### src/rtl/rcc_pkg.sv
// rtl/rcc_pkg.sv - shared types and helpers for the pclk divider controller
package rcc_pkg;

  localparam int CNT_W = 8;

  typedef enum logic [2:0] {
    IDLE,
    APPLY_DIV,
    WAIT_DIV,
    APPLY_TIM,
    WAIT_TIM,
    DONE
  } state_t;

  // Divide factor: 1 when s[2] is clear, otherwise 2,4,8,16.
  function automatic logic [4:0] div_factor(input logic [2:0] s);
    logic [4:0] d;
    if (!s[2]) d = 5'd1;
    else       d = 5'd2 << s[1:0];
    return d;
  endfunction

  function automatic logic [CNT_W-1:0] settle_load(input logic [3:0] mult,
                                                   input logic [4:0] d);
    int p;
    p = int'(mult) * int'(d) - 1;
    return CNT_W'(p);
  endfunction

endpackage

### src/rtl/rcc_pclk_div_ctrl_if.sv
// rtl/rcc_pclk_div_ctrl_if.sv - configuration request handshake bundle
interface rcc_pclk_div_ctrl_if;

  logic       cfg_valid;
  logic [2:0] cfg_div_sel;
  logic       cfg_timpre;
  logic       cfg_ready;
  logic       cfg_done;

  modport master (
    output cfg_valid, cfg_div_sel, cfg_timpre,
    input  cfg_ready, cfg_done
  );

  modport slave (
    input  cfg_valid, cfg_div_sel, cfg_timpre,
    output cfg_ready, cfg_done
  );

endinterface

### src/rtl/rcc_settle_cnt.sv
// rtl/rcc_settle_cnt.sv - loadable down-counter that stops at zero
module rcc_settle_cnt
  import rcc_pkg::*;
#(
  parameter int W = CNT_W
) (
  input  logic         clk,
  input  logic         rst_n,
  input  logic         load,
  input  logic [W-1:0] load_val,
  input  logic         dec,
  output logic [W-1:0] value,
  output logic         zero
);

  always_ff @(posedge clk or negedge rst_n) begin
    if (!rst_n) begin
      value <= '0;
    end else if (load) begin
      value <= load_val;
    end else if (dec && (value != '0)) begin
      value <= value - W'(1);
    end
  end

  assign zero = (value == '0);

endmodule

### src/rtl/rcc_pclk_div_ctrl.sv
// rtl/rcc_pclk_div_ctrl.sv - sequences pclk divide/timpre changes with settle delays
module rcc_pclk_div_ctrl
  import rcc_pkg::*;
#(
  parameter int         SETTLE_MULT = 4,
  parameter logic [2:0] RST_DIV_SEL = 3'b000,
  parameter logic       RST_TIMPRE  = 1'b0
) (
  input  logic               clk_in,
  input  logic               rst_n,
  rcc_pclk_div_ctrl_if.slave cfg,
  output logic [2:0]         div_sel,
  output logic               timpre,
  output logic               busy
);

  localparam logic [3:0] MULT = 4'(SETTLE_MULT);

  state_t           state, state_nxt;
  logic [2:0]       new_div;
  logic             new_tim;
  logic             handshake;
  logic             div_we, tim_we;
  logic             cnt_load, cnt_dec, cnt_zero;
  logic [CNT_W-1:0] cnt_load_val, cnt_value;
  logic [4:0]       d_cur, d_new, d_max;

  assign cfg.cfg_ready = rst_n && (state == IDLE);
  assign cfg.cfg_done  = (state == DONE);
  assign busy          = (state != IDLE);
  assign handshake     = cfg.cfg_valid && cfg.cfg_ready;

  assign d_cur = div_factor(div_sel);
  assign d_new = div_factor(new_div);
  assign d_max = (d_cur > d_new) ? d_cur : d_new;

  rcc_settle_cnt #(.W(CNT_W)) u_cnt (
    .clk      (clk_in),
    .rst_n    (rst_n),
    .load     (cnt_load),
    .load_val (cnt_load_val),
    .dec      (cnt_dec),
    .value    (cnt_value),
    .zero     (cnt_zero)
  );

  always_ff @(posedge clk_in or negedge rst_n) begin
    if (!rst_n) begin
      state   <= IDLE;
      div_sel <= RST_DIV_SEL;
      timpre  <= RST_TIMPRE;
      new_div <= RST_DIV_SEL;
      new_tim <= RST_TIMPRE;
    end else begin
      state <= state_nxt;
      if (handshake) begin
        new_div <= cfg.cfg_div_sel;
        new_tim <= cfg.cfg_timpre;
      end
      if (div_we) div_sel <= new_div;
      if (tim_we) timpre  <= new_tim;
    end
  end

  // IDLE decides on the live request so div_sel can move on the very next edge.
  always_comb begin
    state_nxt    = state;
    div_we       = 1'b0;
    tim_we       = 1'b0;
    cnt_load     = 1'b0;
    cnt_load_val = '0;
    cnt_dec      = 1'b0;
    case (state)
      IDLE: begin
        if (handshake) begin
          if (cfg.cfg_div_sel != div_sel)    state_nxt = APPLY_DIV;
          else if (cfg.cfg_timpre != timpre) state_nxt = APPLY_TIM;
          else                               state_nxt = DONE;
        end
      end
      APPLY_DIV: begin
        div_we       = 1'b1;
        cnt_load     = 1'b1;
        cnt_load_val = settle_load(MULT, d_max);
        state_nxt    = WAIT_DIV;
      end
      WAIT_DIV: begin
        if (cnt_zero) state_nxt = (new_tim != timpre) ? APPLY_TIM : DONE;
        else          cnt_dec   = 1'b1;
      end
      APPLY_TIM: begin
        tim_we       = 1'b1;
        cnt_load     = 1'b1;
        cnt_load_val = settle_load(MULT, d_cur);
        state_nxt    = WAIT_TIM;
      end
      WAIT_TIM: begin
        if (cnt_zero) state_nxt = DONE;
        else          cnt_dec   = 1'b1;
      end
      DONE:    state_nxt = IDLE;
      default: state_nxt = IDLE;
    endcase
  end

endmodule
### src/flat_wrapper.sv
// flat-port wrapper written by rule: the top's interface ports become plain ports
module rcc_pclk_div_ctrl_flat import rcc_pkg::*;
#(
  parameter int         SETTLE_MULT = 4,
  parameter logic [2:0] RST_DIV_SEL = 3'b000,
  parameter logic       RST_TIMPRE  = 1'b0
)
  (clk_in, rst_n, div_sel, timpre, busy, cfg_cfg_valid, cfg_cfg_div_sel, cfg_cfg_timpre, cfg_cfg_ready, cfg_cfg_done);
  rcc_pclk_div_ctrl_if cfg_i ();
  input  logic clk_in;
  input  logic rst_n;
  output logic [2:0] div_sel;
  output logic timpre;
  output logic busy;
  input wire logic [$bits(cfg_i.cfg_valid)-1:0] cfg_cfg_valid;
  input wire logic [$bits(cfg_i.cfg_div_sel)-1:0] cfg_cfg_div_sel;
  input wire logic [$bits(cfg_i.cfg_timpre)-1:0] cfg_cfg_timpre;
  output wire logic [$bits(cfg_i.cfg_ready)-1:0] cfg_cfg_ready;
  output wire logic [$bits(cfg_i.cfg_done)-1:0] cfg_cfg_done;
  assign cfg_i.cfg_valid = cfg_cfg_valid;
  assign cfg_i.cfg_div_sel = cfg_cfg_div_sel;
  assign cfg_i.cfg_timpre = cfg_cfg_timpre;
  assign cfg_cfg_ready = cfg_i.cfg_ready;
  assign cfg_cfg_done = cfg_i.cfg_done;
  rcc_pclk_div_ctrl #(.SETTLE_MULT(SETTLE_MULT), .RST_DIV_SEL(RST_DIV_SEL), .RST_TIMPRE(RST_TIMPRE)) u_core (.clk_in(clk_in), .rst_n(rst_n), .cfg(cfg_i), .div_sel(div_sel), .timpre(timpre), .busy(busy));
endmodule
### config.mk
export PLATFORM = asap7
export DESIGN_NAME = rcc_pclk_div_ctrl_flat
export DESIGN_NICKNAME = d
export VERILOG_FILES = /design/src/rtl/rcc_pkg.sv /design/src/rtl/rcc_pclk_div_ctrl_if.sv /design/src/rtl/rcc_settle_cnt.sv /design/src/rtl/rcc_pclk_div_ctrl.sv /design/src/flat_wrapper.sv
export SDC_FILE = /design/constraint.sdc
export NUM_CORES = 1
export LEC_CHECK = 0
export BUFFER_PORTS_ARGS = -buffer_cell BUFx2_ASAP7_75t_R
export CAP_MARGIN = 20
export CORE_MARGIN = 2.5
export CORE_UTILIZATION = 44
export CORNER = BC
export DETAILED_ROUTE_END_ITERATION = 6
export GPL_TIMING_DRIVEN = 0
export HOLD_SLACK_MARGIN = 3.0
export PLACE_DENSITY = 0.69
export RECOVER_POWER = 100
export SLEW_MARGIN = 20
export SYNTH_ARGS = -nofsm -noshare
export SYNTH_HDL_FRONTEND = slang
export SYNTH_SLANG_ARGS = --single-unit
### constraint.sdc
# times in ps, capacitances in fF
create_clock -name clk_in -period 175 [get_ports clk_in]
set_input_delay 35 -clock clk_in [delete_from_list [all_inputs] [get_ports clk_in]]
set_output_delay 35 -clock clk_in [all_outputs]
set_load 1 [all_outputs]
# [Yosys cells after proc, flatten, opt, wreduce, memory -nomap -nowiden]
# Cells that the tools add are included.
[op_classes] n_eq_ne=11 n_addsub=3 n_reduce_logical=11 shift=2 order_cmp=1 n_mux=18
[op_table] op="$mux W3" count=6
[op_table] op="$mux W8" count=2
[op_table] op="$pmux W8 S2" count=1
[op_table] op="$sub A7 B1 Y8 const B" count=2
[op_table] op="$mux W5" count=3
[op_table] op="$pmux W3 S5" count=1
[op_table] op="$shl A2 B2 Y5 const A" count=2
[op_table] op="$logic_not A8 Y1" count=1
[op_table] op="$reduce_bool A8 Y1" count=1
[op_table] op="$sub A8 B1 Y8 const B" count=1
[op_table] op="$eq A3 B2 Y1 const B" count=2
[op_table] op="$eq A3 B3 Y1 const B" count=2
[op_table] op="$ne A2 B1 Y1 const B" count=3
[op_table] op="$gt A5 B5 Y1" count=1
[op_table] op="$mux W1" count=5
[op_table] op="$reduce_or A2 Y1" count=2
[op_table] op="$eq A3 B1 Y1 const B" count=1
[op_table] op="$logic_and A1 B1 Y1" count=3
[op_table] op="$logic_not A3 Y1" count=1
[op_table] op="$ne A3 B3 Y1" count=1
[op_table] op="$reduce_and A3 Y1" count=1
[op_table] op="$reduce_bool A3 Y1" count=1
[op_table] op="$ne A1 B1 Y1" count=2
[op_table] op="$reduce_bool A2 Y1" count=1
[totals] wordCells=52 inputBits=7 regBits=19 output_inout_bits=7

# [Logic depth before layout (Yosys ltp)]
# Gate-level depths: netlist of run 1.
[logic_depth] depth_word=7 mapped_depth=6 mapped_depth_nobuf=5

# [Modules after synthesis]
# From an unflattened synthesis of run 1, not the netlist that was laid out.
[hier_totals] hier_cells=151 hier_area_um2=20.237
[modules_own_cells] module="rcc_pclk_div_ctrl" seq_area_each_um2=4.170 cells_each=90 n_inst=1 area_per_inst_um2=12.174
[modules_own_cells] module="rcc_settle_cnt" seq_area_each_um2=3.033 cells_each=61 n_inst=1 area_per_inst_um2=8.063

# [Worst setup path before layout of run 1]
# OpenSTA, ideal clock, no wires.
[synth_path] path_kind="register to register" from="register u_core.u_cnt.value[0]" to="register u_core.state[1]" synth_period_minus_slack_ps=173.6 path_buffers=0 setup_slack_ps=1.4 setup_ps=14.7 stages_incl_launch_ff=6 t_required_ps=160.3 arrival_ps=158.9 cell_sequence="DFFASRHQNx1 AND4x2 NAND3x2 AO32x1 NAND2x1 OA21x2"
[synth_via] elab_chain_len=3 word_cells_on_any_way=4 classes_between="2 x eq/ne; 2 x reduce/logical"
[synth_lines] element="start: declaration" line="rcc_settle_cnt.sv:12" rtl="output logic [W-1:0] value,"
[synth_lines] element="start signal: assignment" line="rcc_settle_cnt.sv:20" rtl="value <= load_val;"
[synth_lines] element="start signal: assignment" line="rcc_settle_cnt.sv:22" rtl="value <= value - W'(1);"
[synth_lines] element="$logic_not A8 Y1 *" line="rcc_settle_cnt.sv:26" rtl="assign zero = (value == '0);"
[synth_lines] element="$ne A2 B1 Y1 (no line)"
[synth_lines] element="$reduce_and A3 Y1 (no line) *"
[synth_lines] element="end signal: assignment" line="rcc_pclk_div_ctrl.sv:55" rtl="state <= state_nxt;"
[synth_lines] element="end: declaration" line="rcc_pclk_div_ctrl.sv:19" rtl="state_t state, state_nxt;"
# Mark *: on every way between the ends. The rest lies on a longest branch, timed or not.
# A chain may end at the register's enable or synchronous reset.

# [Worst setup path after layout of run 1]
[layout_path] from="register u_core.state[1]" to="output port cfg_cfg_ready"
[layout_via] elab_chain_len=2
[layout_lines] element="$logic_not A3 Y1" line="rcc_pclk_div_ctrl.sv:28" rtl="assign cfg.cfg_ready = rst_n && (state == IDLE);"
[layout_lines] element="$logic_and A1 B1 Y1" line="rcc_pclk_div_ctrl.sv:28"
[layout_lines] element="end: declaration" line="flat_wrapper.sv:18" rtl="output wire logic [$bits(cfg_i.cfg_ready)-1:0] cfg_cfg_ready;"
# No other way between the ends.

==> results of run 1 <==
[layer usage]
layer	share of wire	vias up	track usage
M1	-	531	-
M2	0.37	757	0.0703
M3	0.51	72	0.0685
M4	0.11	9	0.0169
M5	0.011	0	0.00455
M6	0	0	0
M7	0	-	0
[critical path, cell delays in order (launching register included)]
cell         delay (ps)
DFFASRHQNx1          46
BUFx6f               18
AND3x4               22
AND2x4               14
BUFx6f               11
[layout make-up]
type                       instances  area [µm²]  share of cell area
tie                               19       0.831              0.0343
sequential                        19        7.20               0.297
clock buffer                       4       0.292              0.0120
tap                               46        1.34              0.0553
timing repair buffer              30        2.60               0.107
inverter                          11       0.598              0.0246
multi-input combinational         93        10.6               0.435
buffer                             6       0.846              0.0349
[power groups by stage]
stage	sequential, mW	clock (mW)	combinational (mW)
after floorplan	0.124	0	0.00765
after global placement	0.124	0	0.0152
after detailed placement	0.124	0	0.0154
after CTS	0.120	0.0834	0.0155
after global routing	0.120	0.0887	0.0165
final	0.120	0.0822	0.0155
[layout by cell type (no fill, tap or decap), types with 7 or more instances in the layout]
cell and instances:
INVx1 7, AOI21x1 8, NOR2x1 7, TIEHIx1 19, XOR2x2 7, AO21x1 11, BUFx3 18, AND3x1 9
NAND2x1 10, BUFx2 16, DFFASRHQNx1 19
[cells by family (layout without fill, tap and decap cells)]
| logic type | Yosys count | in the layout |
|---|---|---|
| XOR/XNOR | 12 | 12 |
| other | 1 | 19 |
| AND/OR/NAND/NOR | 48 | 48 |
| AO/OA/AOI/OAI | 33 | 33 |
| buffers and inverters | 17 | 51 |
| flip-flops | 19 | 19 |
[final timing paths]
check | from | end | slack, ps | depth (start not counted)
max in group asynchronous | rst_n | u_core.new_div[0] | 151 | 1
hold / removal | rst_n | u_core.u_cnt.value[1] | 7 | 1
hold reg to reg | u_core.u_cnt.value[7] | u_core.u_cnt.value[7] | 43 | 1
min in group clk_in | cfg_cfg_div_sel[2] | u_core.new_div[2] | 13 | 2
setup reg to reg | u_core.state[2] | u_core.u_cnt.value[6] | -2 | 6
setup / recovery | u_core.state[1] | cfg_cfg_ready | -6 | 4
[state kept, by name (all words and copies together) (netlist names)]
signal and flops:
u_core.div_sel 3, u_core.new_div 3, u_core.new_tim 1, u_core.state 3, u_core.timpre 1, u_core.u_cnt.value 8
[what timing repair did]
action | in CTS | in global routing
setup endpoints to repair | 10 | 7
pin swaps | 7 | 3
setup buffers | 14 | 3
resized for setup | 10 | 6
[per-stage QoR]
step	instances	setup WS (ps)	setup TNS (ps)	power (mW)
after global placement	207	-24.2	-44.9	0.139
after global routing	228	-10.4	-38.5	0.225
after floorplan	148	1.44	0	0.132
final	228	-6.18	-10.9	0.218
after detailed placement	207	-25.4	-50.0	0.140
after CTS	225	-5.26	-8.06	0.219
==> run summary, run 1 <==
In this run the static leakage power is 17.6 nW. The tools report the iteration count of the initial detailed-routing pass as 2. The logs give 0.377 for the part of the total power dissipated in the clock network and 3.65 mV for the worst ir drop on vdd. The final hold violation count is 0, and the half-perimeter wire length of the detailed placement result is 258 µm. The fraction of synthesis flops using an asynchronous set or reset pin was 1.00. The layout cell share with drive strength beyond 1 was 0.412; the count of buffers inserted at the top-level ports was 13.

The initial core utilization was 0.468; the final setup slack of the worst path was -6.18 ps. The count of endpoints failing setup in the final report is 5, and the simple-gate area share of the yosys netlist is 0.255. Wire segments on M4 add up to 38 µm in the final route.

The logs give 1260 for the via count of the first global-routing pass and 0 for the DRC violation count after routing. After routing the design area is 24.3 µm². The height of the chip was 11.5 µm.

The end-of-flow core utilization was 0.603; the area growth from synthesis to final layout was 28.9%. The die boundary width came out at 11.5 µm. Share of Yosys cell area claimed by the top area cell type: 0.383. The portion of the post-synthesis area used by sequential elements was 0.383.

Critical path class: register to primary output. The clock latency reported for the late side of the worst-skew pair came out at 34 ps. Counting the buffers created by CTS gives 3.

For the number of nets in the layout, the log shows 190. The post-synthesis compound-gate area fraction works out to 0.192. The critical path capture point type is a primary output.

The switching power as a share of total power is 0.283. Across all layers, the routed design uses 1369 vias. In this run the standard cell core region covers 40.2 µm². After detailed routing, the number of vias per cell comes to 6.00. Count of final max-slew check failures: 0.

The post-route minimum period came out at 181 ps. Summed over all nets, the switching power comes to 0.0616 mW. The synthesized-area fraction occupied by xor and xnor cells was 0.104; the number of top-level pins was 14.

The power density normalized to cell area was 8980 nW/µm². The checks that failed: setup timing. The fill cell total of the finished layout is 221.

The top fanout value on the critical path is 5. Max-cap violations in this run came to 0. The run gives 0.0333 as the global routing usage summed across all routing layers. The most used flip-flop cell after synthesis is DFFASRHQNx1. Largest family of logic cells by synthesized area: simple AND/OR/NAND/NOR gates.

Class of the worst hold path: primary input to asynchronous set/reset pin. The share of synthesized cell area in full adder, half adder and majority cells was 0. The detail route stage leaves a number of antenna-violating nets equal to 0. The H-tree depth was 1.

Entering global routing, the biggest net connects 22 pins. For the sum of routed wire length over all layers, the log shows 360 µm. Row generation in the floorplan step produced 23 rows. For the final database, setup skew stands at 2.84 ps. STA puts the critical path data required time at 140 ps. The tools report the worst slew margin relative to its limit as 0.777. For this run, the top clock speed supported by timing is 5.52 GHz. Yosys attributes the largest share of cell area to DFFASRHQNx1 (38%), XOR2x2 (6.0%), AO21x1 (5.1%). Most instantiated library cell after synthesis: DFFASRHQNx1. Dividing the synthesized area by the synthesized cell count gives 0.145 µm². In the detailed route, the total length drawn on M3 is 183 µm.

The run gives 19 as the number of clock sinks. Final hold analysis gives a worst-case slack of 7.36 ps. After synthesis the cells add up to 18.8 µm². The share of the cycle needed by the critical path after routing is 1.04, and the total grt overflow is 0. The launching element type of the critical path was a register. At the pin with the least slew margin, the transition time is 71.4 ps. The congestion estimate from routability-driven global placement came to 0.487. The first global-routing pass estimated 609 µm of wire. Setup repair after global routing could not meet its margin everywhere. The synthesized design spends more area on one cell type than any other, namely DFFASRHQNx1.

The floorplan step defined a die boundary enclosing 133 µm². The flow ran to the end, but the final reports show violations. The logs give 0.071 for the logic gate share of total power and 21.9 µm² for the total placed instance area.

TritonCTS built the clock tree. Counting every instance in the synthesized netlist gives 130. The logs give 26 for the violation count after the first detailed-routing iteration and 30 for the count of cell types in the netlist. For this block, wires on M2 add up to 133 µm.

The number of hold-repair buffers added at the cts stage is 0, and the clock input transition at the sequential cells of the worst setup and hold paths is 25 ps. The logs give 146 ps for the arrival time reported for the critical path endpoint and 2 for the number of buffers on the longest clock path. The number of register bits inferred by synthesis came out at 19.

Internal power comes to 0.156 mW. After detailed routing, the average wire length per cell comes to 1.58 µm. The total inserted antenna cells was 0. By count the netlist is led by DFFASRHQNx1 (19), AO21x1 (11), AND3x1 (10), NAND2x1 (10), AOI21x1 (8). The number of warnings reported in the yosys synthesis log was 1; the sequential power share was 0.551. The tree is rooted in a BUFx2.
Note: power is estimated with default switching activity, not from simulation.
==> run 2: changes to the inputs <==
BUFFER_PORTS_ARGS = -buffer_cell BUFx4_ASAP7_75t_R   (was -buffer_cell BUFx2_ASAP7_75t_R)
PLACE_DENSITY = 0.66   (was 0.69)
RECOVER_POWER = unset   (was 100)
==> run 2 against run 1 <==
  * The run still ends with setup timing unresolved
  * Sequential cell count did not move
  * Clock power fell by 1%
  * Sequential power barely moved
  * Core utilization rose by 2.4 points
  * Critical path type is now register to register
==> run summary, run 2 (synthesis gave the netlist of run 1 again) <==
The sum of routed wire length over all layers was 363 µm (+0.83%); the number of clock sinks was 19 (unchanged). For the arrival time reported for the critical path endpoint, the log shows 208 ps (+62 ps). The end-of-flow core utilization came out at 0.627 (+0.0239). The static power due to leakage is 19.0 nW (+7.8%), and the count of final max-slew check failures is 0 (unchanged). The H-tree depth is 1 (unchanged). TritonCTS built the clock tree. The DRC violation count after routing is 0 (unchanged).

The minimum setup slack after placement came out at -15.8 ps (+9.68 ps). The run gives -51.1 ps (-40.2 ps) as the post-route setup TNS. The run gives 0.0332 (-0.0000461) as the global routing usage summed across all routing layers.

Critical path capture point type: a register. First element of the critical path: u_core.state[2]. For the total placed instance area, the log shows 22.3 µm² (+1.7%). The tools report the total of max-cap violations as 0 (unchanged).

The violation count after the first detailed-routing iteration came out at 39 (+50%). The CTS buffer count was 3 (unchanged). The core region area came out at 40.2 µm² (unchanged). Register containing the most flip-flops in the final layout: u_core.u_cnt.value. The iteration count of the initial detailed-routing pass was 2 (unchanged). Clock tree synthesis selected as its root buffer the cell BUFx2. The slew at the pin closest to its max-slew limit came out at 49.7 ps (-21.7 ps).

Count of buffers inserted at the top-level ports: 13 (unchanged). The total via count in the routed design was 1400 (+2.3%). The critical path class is register to register. For the number of non-filler instances in the completed layout, the log shows 234 (+2.6%). The first-pass GRT wire length was 593 µm (-2.6%). The post-route minimum period is 186 ps (+4.99 ps). The number of top-level pins came out at 14 (unchanged). From synthesis to final layout, the design area changed by 34.0%.

The summed area of non-filler cells in the final layout is 25.2 µm² (+4.0%), and the final hold violation count is 0 (unchanged). The power density normalized to cell area is 8680 nW/µm² (-3.3%). Worst ir drop on vdd: 3.35 mV (-8.3%).

The clock latency reported for the late side of the worst-skew pair was 34 ps (about the same). The run gives 207 (unchanged) as the cell total after placement. The run finished, with violations left. For the fill cell total of the finished layout, the log shows 216 (-2.3%). The die boundary width is 11.5 µm (unchanged).

The total grt overflow is 0 (unchanged). For the initial core utilization, the log shows 0.468 (unchanged). The tools report the data required time at the worst endpoint as 197 ps (+57 ps).

The share of the cycle needed by the critical path after routing was 1.06 (+0.0285); the number of cells traversed by the worst register-to-register path was 7 (+1). The maximum clock frequency is 5.37 GHz (-2.7%). The most common cell after layout, fill and taps aside is BUFx3. The via count of the first global-routing pass is 1326 (+5.2%).

The end of the worst register-to-register path is u_core.u_cnt.value[6]. The final-layout worst hold slack came out at 15.3 ps (+7.90 ps). The area of the die was 133 µm² (unchanged); the flip-flop count of the largest register, all copies and words added was 8 (unchanged). The final weighted congestion of routability-driven global placement is 0.488 (+0.21%).

The tools report the remaining number of nets flagged by the antenna check after routing as 0 (unchanged). The launching element type of the critical path is a register. Worst setup skew after layout: 2.29 ps (-0.556 ps). Setup repair after global routing could not meet its margin everywhere. The layout cell share with drive strength beyond 1 was 0.441 (+0.0294). The startpoint identified for the worst register-to-register timing path is u_core.state[2]. The tools report the number of nets in the layout as 196 (+3.2%). The run gives 0 (unchanged) as the total inserted antenna cells. The row count was 23 (unchanged). The top fanout value on the critical path is 7 (+2). The height of the chip was 11.5 µm (unchanged); the worst slew margin relative to its limit was 0.845 (+0.0677). The number of buffers on the longest clock path came out at 2 (unchanged). The final reports fail on setup timing.

The vias per cell is 5.98 (-0.36%), and the half-perimeter wire length of the detailed placement result is 262 µm (+1.4%). The maximum number of pins on one net before global-route repair is 22 (unchanged). The min-delay analysis places its worst path in the category primary input to asynchronous set/reset pin. Clock input transition at the sequential cells of the worst setup and hold paths: 23 ps (about the same). For the total power draw, the log shows 0.219 mW (+0.51%).

In the layout the commonest cells are BUFx3 (20), DFFASRHQNx1 (19), TIEHIx1 (19). The internal reg-to-reg setup slack was -11 ps (-10 ps); the wire length per cell after detailed routing was 1.55 µm (-1.8%). For the final setup slack of the worst path, the log shows -11.2 ps (-4.99 ps).

The count of endpoints failing setup in the final report was 9 (+4).
==> run 2: cell count changes in the layout (fill, tap and decap cells not counted), moves of 2 or more <==
cell / change
BUFx2: -9
BUFx3: +2
BUFx4: +11
BUFx6f: +2
INVx2: +3
==> run 2: area by class of cell <==
class / count / area, µm² / area share
Sequential cell: 19 / 7.20 / 0.286
Buffer: 6 / 0.846 / 0.0335
Tap cell: 46 / 1.34 / 0.0532
Clock buffer: 4 / 0.292 / 0.0116
Tie cell: 19 / 0.831 / 0.0329
Inverter: 11 / 0.569 / 0.0225
Timing Repair Buffer: 36 / 3.53 / 0.140
Multi-Input combinational cell: 93 / 10.6 / 0.421
==> run 2: what timing repair did <==
| item | CTS | global route |
|---|---|---|
| resized for setup | 12 | 2 |
| pin swaps | 6 | 4 |
| hold endpoints to repair | 0 | 1 |
| hold buffers | 0 | 1 |
| endpoints found under the setup margin | 9 | 10 |
| setup buffers | 16 | 6 |
==> run 2: worst max-delay path, cell delays in order (launching register included) <==
cell and delay, ps:
DFFASRHQNx1 46, BUFx6f 17, BUFx6f 13, XOR2x1 17, AND2x4 18, AND4x1 26, XNOR2x2 23, AND2x2 14
==> run 2: how the worst max path moves through the flow <==
stage	end	slack [ps]	depth (start not counted)
after floorplan	u_core.state[1]	1	5
after CTS	u_core.u_cnt.value[6]	-11	7
after detailed placement	u_core.state[1]	-16	6
final	u_core.u_cnt.value[6]	-11	7
after global routing	u_core.u_cnt.value[6]	-16	7
after global placement	u_core.state[1]	-14	6
==> run 2: power breakdown <==
| group | switching (mW) | internal [mW] | leakage [nW] |
|---|---|---|---|
| Sequential | 0 | 0.120 | 2.27 |
| Combinational | 0.00998 | 0.00773 | 16.6 |
| Clock | 0.0506 | 0.0306 | 0.174 |
==> run 2: routing by layer <==
layer / routed length (µm) / up-vias / global-route usage
M1: - / 543 / -
M5: 7 / 0 / 0.00728
M6: 0 / 0 / 0
M4: 36 / 13 / 0.0146
M7: 0 / - / 0
M3: 193 / 80 / 0.0730
M2: 125 / 764 / 0.0647
